$ cat config.mk
export PLATFORM = ihp-sg13g2
export DESIGN_NAME = jzjpcc_fetch
export DESIGN_NICKNAME = d
export VERILOG_FILES = /design/src/rtl/jzjpcc_fetch.sv
export SDC_FILE = /design/constraint.sdc
export NUM_CORES = 1
export LEC_CHECK = 0
export ABC_AREA = 1
export ABC_CLOCK_PERIOD_IN_PS = 5900
export BUFFER_PORTS_ARGS = -buffer_cell sg13g2_buf_2
export CORE_UTILIZATION = 55
export DETAILED_ROUTE_END_ITERATION = 10
export PLACE_DENSITY = 0.84
export RECOVER_POWER = 100
export SLEW_MARGIN = 20
export SYNTH_ARGS = -nofsm -noshare
export SYNTH_HDL_FRONTEND = slang
export SYNTH_SLANG_ARGS = --single-unit
$ cat constraint.sdc
create_clock -name clock -period 5.9 [get_ports clock]
set_clock_uncertainty 0.2 [all_clocks]
set_input_delay 1.18 -clock clock [delete_from_list [all_inputs] [get_ports clock]]
set_output_delay 1.18 -clock clock [all_outputs]
set_load 0.1 [all_outputs]
$ cat src/rtl/jzjpcc_fetch.sv
// Fetch stage for the jzjpcc pipeline: drives a 1-cycle-latency instruction memory
// and tracks the PC/valid of the instruction sitting in the decode slot.
module jzjpcc_fetch #(
    parameter logic [31:0] RESET_PC = 32'h00000000
) (
    input  logic        clock,
    input  logic        reset,
    input  logic        stall_decode,
    input  logic        redirect_execute,
    input  logic [31:0] redirectTarget_execute,
    input  logic        haltRequest_execute,
    output logic [29:0] instAddress_fetch,
    output logic        instReadEnable_fetch,
    output logic [31:0] pc_decode,
    output logic        valid_decode,
    output logic        halted_fetch,
    output logic        misalignedFetch,
    output logic [31:0] faultPc,
    output logic [31:0] instCount_fetch
);

    typedef enum logic {RUN, HALTED} state_t;

    state_t      state;
    state_t      next_state;
    logic [31:0] fetch_pc;
    logic        misaligned_redirect;
    logic        halt_now;

    assign misaligned_redirect = redirect_execute && (redirectTarget_execute[1:0] != 2'b00);
    assign halt_now            = haltRequest_execute || misaligned_redirect;
    assign instAddress_fetch   = fetch_pc[31:2];

    always_ff @(posedge clock or posedge reset) begin
        if (reset) begin
            state <= RUN;
        end else begin
            state <= next_state;
        end
    end

    always_comb begin
        next_state = state;
        if (state == RUN && halt_now) begin
            next_state = HALTED;
        end
    end

    // The memory must already be reading RESET_PC during reset so the first
    // edge after release delivers it; a redirect overrides any stall.
    always_comb begin
        instReadEnable_fetch = 1'b0;
        if (reset) begin
            instReadEnable_fetch = 1'b1;
        end else if (state == RUN) begin
            instReadEnable_fetch = redirect_execute || !stall_decode;
        end
    end

    always_ff @(posedge clock or posedge reset) begin
        if (reset) begin
            fetch_pc        <= RESET_PC;
            pc_decode       <= 32'h0;
            valid_decode    <= 1'b0;
            halted_fetch    <= 1'b0;
            misalignedFetch <= 1'b0;
            faultPc         <= 32'h0;
            instCount_fetch <= 32'h0;
        end else begin
            halted_fetch <= (next_state == HALTED);
            if (state == RUN) begin
                // Misaligned redirect wins over a simultaneous halt so the fault is recorded.
                if (misaligned_redirect) begin
                    misalignedFetch <= 1'b1;
                    faultPc         <= redirectTarget_execute;
                    valid_decode    <= 1'b0;
                end else if (haltRequest_execute) begin
                    valid_decode <= 1'b0;
                end else if (redirect_execute) begin
                    fetch_pc     <= redirectTarget_execute;
                    valid_decode <= 1'b0;
                end else if (!stall_decode) begin
                    pc_decode       <= fetch_pc;
                    valid_decode    <= 1'b1;
                    fetch_pc        <= fetch_pc + 32'd4;
                    instCount_fetch <= instCount_fetch + 32'd1;
                end
            end
        end
    end

endmodule

==> results.txt, run 1 <==
Synth Register Bits: 131
Vias: 4,983
Metal2 wire length: 12,640 µm
Layout cell share with drive strength beyond 1: 0.1009
FMAX: 289.1 MHz
HP Class: flip-flop to flip-flop
R2r setup slk: 2440 ps
Hold Crit Depth: 1
Placer Congestion: 0.5757
Core Footprint: 0.01907 mm²
DRC Markers: 0
Die X: 175.4 µm
Leakage power: 441.2 nW
Crit-path max FO: 5
Worst slew pin tran: 461.7 ps
Initial antenna violation count: 0
Most common library cell in the layout ignoring fill and taps: buf_1
Min Hold Slack: 74.47 ps
FF/Latch Area: 0.006418 mm²
Clock-pin slew on the worst setup and hold paths: 20 ps
Row cnt: 36
Vias in the first global route: 5,152
CP arrival: 3500 ps
Slew margin rel.: 0.8159
Pins over their fanout limit: 1
Mapped Area: 0.01084 mm²
Commonest cells after routing, fill and taps aside: 185 x buf_1, 131 x dfrbpq_1, 95 x inv_1
Post_cts resized: 0
Detailed placement HPWL: 17,890 µm
Post-Layout Inst Area: 0.01354 mm²
Post-Syn Instances: 645
Largest net degree at the start of global routing: 17
GRT Resource Usage Total: 0.1025
Worst hold start: instCount_fetch[31]$_DFFE_PP0P_
Post-Syn Area per Cell: 16.81 µm²
RSZ-0062 raised after global routing: no
Worst R2R Path Depth: 14
Crit start category: flip-flop
Final cell count without fillers: 862
Diodes inserted: 0
Hold Path End: instCount_fetch[31]$_DFFE_PP0P_
WP data required: 5940 ps
Netlist cell types: 26
Fin. Hold Viols: 0
Tot Pwr: 2.748 mW
Deepest clock path buffer count: 3
Initial core utilization: 0.5686
Hold_buf cts: 0
DP Cell Count: 810
First-pass GRT wire length: 36,160 µm
Status: complete, but fails checks
Wire per inst: 26.92 µm
YS warnings: 1
Max-Cap Viols: 0
WL Metal3: 10,000 µm
Syn Nets: 682
Final Net Count: 898
Metal4 Wirelength: 568 µm
Setup TNS: 0 ps
# fillers: 886
Port bufs: 166
Critical R2R Capture: fetch_pc[31]$_DFFE_PP0P_
WL final: 23,210 µm
Total CTS buffers: 49
PwrDens: 203.0 mW/mm²
First drt pass iteration count: 4
Htree depth: 5
VDD IR max: 2.311 mV
Placed cell areas: 0.01231 mm²
Global route overflow: 0
Setup-failing EPs final: 0
FF-to-FF Start: fetch_pc[3]$_DFFE_PP0P_
CTS root buf: buf_8
Failing checks: max-fanout violations
Post-DRT Antenna Nets: 0
Vias per cell: 5.781
Final Max Tran Viols: 0
Register area share after synthesis: 0.5918
WS Path Type: flip-flop to flip-flop
CTS tree: done
Num ports: 167
Tap cells: 0
Tcrit/Tclk final: 0.5863
Die area: 0.03077 mm²
Iter 0 DRT Violations: 352
Die Ht: 175.4 µm
CP endpoint kind: flip-flop
Clock sink count: 131
Synth-to-layout area growth: 24.85%
Post-CTS setup buffers: 0
Final Critical Period: 3459 ps
Multi-input gate area: 0.003433 mm²
Clock latency on the worst-skew pair: 370 ps
-- through the flow --
step / setup slack (ps) / utilization
after floorplan: 174.7 / -
after global placement: 2821 / 0.6452
after detailed placement: 2823 / 0.6452
after CTS: 2814 / 0.7249
after global routing: 2027 / 0.7099
final: 2441 / 0.7099
-- routing by layer --
metal	up-vias	track usage	share of wire
Metal2	2306	0.2692	0.54
Metal1	2564	-	-
Metal4	0	0.002052	0.024
Metal3	113	0.1521	0.43
Metal5	-	0	0
-- Yosys cell counts --
cell,count,area share
a21oi_1,57,0.048
a22oi_1,9,0.0090
and3_1,2,0.0023
and4_1,1,0.0013
buf_1,51,0.034
buf_4,3,0.0040
buf_8,1,0.0022
dfrbpq_1,131,0.59
inv_1,91,0.046
inv_2,2,0.0013
mux2_1,14,0.023
nand2_1,72,0.048
nand2_2,4,0.0040
nand2b_1,2,0.0017
nand3_1,8,0.0067
nand4_1,5,0.0050
nor2_1,68,0.046
nor2_2,1,0.0010
nor2b_1,3,0.0025
nor3_1,3,0.0025
nor3_2,5,0.0075
nor4_1,1,0.0010
o21ai_1,73,0.061
or2_1,1,0.00084
xnor2_1,33,0.044
xor2_1,4,0.0054
-- worst max path at each step --
stage / from / to / slack, ps / cells past startpoint
after floorplan: reset / instReadEnable_fetch / 170 / 2
after global placement: reset / instReadEnable_fetch / 2820 / 4
after detailed placement: reset / instReadEnable_fetch / 2820 / 4
after CTS: reset / instReadEnable_fetch / 2810 / 4
after global routing: fetch_pc[3]$_DFFE_PP0P_ / fetch_pc[30]$_DFFE_PP0P_ / 2030 / 14
final: fetch_pc[3]$_DFFE_PP0P_ / fetch_pc[31]$_DFFE_PP0P_ / 2440 / 14
-- logic make-up after synthesis --
logic type,synth area share
and+or+nand+nor,0.1302
DFF,0.5918
muxes,0.02342
xor gates and xnor gates,0.04952
buffers and inverters,0.08734
AOI/OAI and AO/OA,0.1178
-- worst max-delay path: stages (launching register included) --
cell and delay, ps:
dfrbpq_1 190, nand2_1 110, nor3_1 180, nand4_1 280, nor3_1 180, nand4_1 300, nor3_1 300, nand4_1 270
nor3_1 390, nand4_1 280, nor3_1 320, nand3_1 140, nand3_1 80, nand2_1 60, nand2_1 30
-- power breakdown --
| group | total, mW | switching [mW] | internal (mW) |
|---|---|---|---|
| Sequential | 1.28 | 0.0285 | 1.25 |
| Clock | 1.12 | 0.320 | 0.803 |
| Combinational | 0.341 | 0.287 | 0.0540 |
| Total | 2.75 | 0.636 | 2.11 |
-- area by class of cell --
cell class / instances / area share
sequential: 131 / 0.4740
inverter: 93 / 0.03752
multi-input combinational: 366 / 0.2536
clock inverter: 3 / 0.001206
clock buffer: 49 / 0.1111
timing repair buffer: 220 / 0.1226
-- sequential cells by signal, summed over array words and instances, names as in the netlist --
signal and flops:
faultPc 32, fetch_pc 32, instCount_fetch 32, pc_decode 32, halted_fetch 1, misalignedFetch 1, valid_decode 1
Note: power is estimated with default switching activity, not from simulation.
==> inputs of run 2 (changes only) <==
--- a/config.mk
+++ b/config.mk
@@ -6,11 +6,11 @@
 export NUM_CORES = 1
 export LEC_CHECK = 0
 export ABC_AREA = 1
-export ABC_CLOCK_PERIOD_IN_PS = 5900
+export ABC_CLOCK_PERIOD_IN_PS = 3600
 export BUFFER_PORTS_ARGS = -buffer_cell sg13g2_buf_2
-export CORE_UTILIZATION = 55
+export CORE_UTILIZATION = 53
 export DETAILED_ROUTE_END_ITERATION = 10
-export PLACE_DENSITY = 0.84
+export PLACE_DENSITY = 0.81
 export RECOVER_POWER = 100
 export SLEW_MARGIN = 20
 export SYNTH_ARGS = -nofsm -noshare
==> constraint.sdc (replaced) <==
create_clock -name clock -period 3.6 [get_ports clock]
set_clock_uncertainty 0.2 [all_clocks]
set_input_delay 0.72 -clock clock [delete_from_list [all_inputs] [get_ports clock]]
set_output_delay 0.72 -clock clock [all_outputs]
set_load 0.1 [all_outputs]
==> run 2 against run 1 <==
Compared with the run above:
- the run still ends with max-fanout violations unresolved
- core utilization fell by 2.8 points
- fmax up 13%
- via count grew 1.5%
- count of clock-buffer cells in the layout unchanged
- largest cell class unchanged
- largest power group unchanged
==> results.txt, run 2 (synthesis gave the netlist of run 1 again) <==
Die X: 178.0 µm (+1.5%)
PwrDens: 331.0 mW/mm² (+63%)
GRT Resource Usage Total: 0.09896 (-0.003503)
Leakage power: 485.4 nW (+10%)
RSZ-0062 raised after global routing: no
Htree depth: 5 (unchanged)
CTS tree: done
VDD IR max: 3.902 mV (+69%)
CP peak stage delay: 350 ps (-40 ps)
Failing checks: max-fanout violations
Row cnt: 37 (+2.8%)
Metal2 wire length: 12,400 µm (-1.9%)
Tap cells: 0 (unchanged)
Post-DRT Antenna Nets: 0 (unchanged)
Most common library cell in the layout ignoring fill and taps: buf_1
HP Class: flip-flop to flip-flop
Largest net degree at the start of global routing: 17 (unchanged)
Metal4 Wirelength: 561 µm (-1.2%)
Final Core Density: 0.6819 (-0.02799)
First drt pass iteration count: 4 (unchanged)
Die area: 0.03170 mm² (+3.0%)
Wire per inst: 26.77 µm (-0.58%)
Vias: 5,059 (+1.5%)
Initial antenna violation count: 0 (unchanged)
Hold Crit Depth: 1 (unchanged)
Commonest cells after routing, fill and taps aside: 189 x buf_1, 131 x dfrbpq_1, 95 x inv_1
Initial core utilization: 0.5439 (-0.02468)
Slew margin rel.: 0.8205 (+0.004580)
Detailed placement HPWL: 18,050 µm (+0.85%)
Setup TNS: 0 ps (unchanged)
Deepest clock path buffer count: 3 (unchanged)
First-pass GRT wire length: 35,910 µm (-0.70%)
WP data required: 3640 ps (-2300 ps)
Status: complete, but fails checks
Tcrit/Tclk final: 0.8528 (+0.2666)
Vias per cell: 5.849 (+1.2%)
CTS root buf: buf_8
WL Metal3: 10,140 µm (+1.4%)
Post-Layout Inst Area: 0.01360 mm² (+0.42%)
Max-Cap Viols: 0 (unchanged)
Crit path cell chain: nand2_1 -> nor3_2 -> nand4_1 -> nor3_2 -> nand4_1 -> nor3_2 -> nand4_1 -> nor3_1 -> nand4_1 -> nor3_2 -> nand2b_1 -> nand3_1 -> nand2_1 -> nand2_2
Global route overflow: 0 (unchanged)
Final WS setup: 529.8 ps (-1911 ps)
Clock latency on the worst-skew pair: 360 ps (about the same)
FMAX: 325.7 MHz (+13%)
Num ports: 167 (unchanged)
DRC Markers: 0 (unchanged)
Clock sink count: 131 (unchanged)
WL final: 23,150 µm (-0.24%)
Die Ht: 178.0 µm (+1.5%)
Placed cell areas: 0.01233 mm² (+0.21%)
Diodes inserted: 0 (unchanged)
Final Critical Period: 3070 ps (-388.8 ps)
Worst R2R Path Depth: 14 (unchanged)
Post-CTS setup buffers: 0 (unchanged)
Iter 0 DRT Violations: 322 (-8.5%)
Core Footprint: 0.01994 mm² (+4.5%)
Port bufs: 166 (unchanged)
Setup-failing EPs final: 0 (unchanged)
Worst slew pin tran: 450.2 ps (-11.48 ps)
Placer Congestion: 0.5532 (-3.9%)
Slowest CP cell: nor3_1
Final Net Count: 901 (+0.33%)
Crit-path max FO: 5 (unchanged)
Fin. Hold Viols: 0 (unchanged)
Crit start category: flip-flop
Vias in the first global route: 5,237 (+1.6%)
Hold_buf cts: 0 (unchanged)
CP arrival: 3110 ps (-390 ps)
WS Path Type: flip-flop to flip-flop
Synth-to-layout area growth: 25.36%
Layout cell share with drive strength beyond 1: 0.1064 (+0.005430)
Pins over their fanout limit: 1 (unchanged)
Total CTS buffers: 49 (unchanged)
CP endpoint kind: flip-flop
Post_cts resized: 0 (unchanged)
Final Max Tran Viols: 0 (unchanged)
Clock-pin slew on the worst setup and hold paths: 20 ps (about the same)
Pre-CTS WS: 728.1 ps (-2094 ps)
==> run 2: cell type report <==
class                           count  area [µm²]
Clock buffer                       49        1504
Clock inverter                      3       16.33
Fill cell                         970        6343
Inverter                           93       508.0
Multi-Input combinational cell    366        3469
Sequential cell                   131        6418
Timing Repair Buffer              223        1680
==> run 2: power breakdown <==
part	switching [mW]	total (mW)	internal (mW)
registers	0.0460	2.10	2.06
clock network	0.521	1.84	1.32
logic	0.472	0.561	0.0891
total	1.04	4.50	3.46
==> run 2: worst max-delay path: cells and delay by family (launching register included) <==
family | cells | cell delay (ps)
and+or+nand+nor | 14 | 2570
DFF | 1 | 190
==> run 2: worst paths after layout <==
| kind | from | to | slack, ps |
|---|---|---|---|
| setup / recovery | fetch_pc[3]$_DFFE_PP0P_ | fetch_pc[30]$_DFFE_PP0P_ | 530 |
| hold / removal | instCount_fetch[31]$_DFFE_PP0P_ | instCount_fetch[31]$_DFFE_PP0P_ | 70 |
| setup reg to reg | fetch_pc[3]$_DFFE_PP0P_ | fetch_pc[30]$_DFFE_PP0P_ | 530 |
| hold reg to reg | instCount_fetch[31]$_DFFE_PP0P_ | instCount_fetch[31]$_DFFE_PP0P_ | 70 |
| max in group asynchronous | reset | instCount_fetch[9]$_DFFE_PP0P_ | 1550 |
| min in group asynchronous | reset | fetch_pc[19]$_DFFE_PP0P_ | 650 |
==> run 2: metal layers <==
layer   vias to the layer above  track usage  part of all wire
Metal1                     2574            -                 -
Metal5                        -            0            0.0022
Metal3                      110       0.1531              0.44
Metal2                     2368       0.2513              0.54
Metal4                        7     0.001856             0.024
==> run 2: stage by stage <==
step	total power [mW]	hold WS, ps	instances
after floorplan	2.575	56.17	645
after global placement	2.693	68.67	813
after detailed placement	2.704	67.63	813
after CTS	4.542	74.63	865
after global routing	4.622	86.34	865
final	4.501	69.47	865
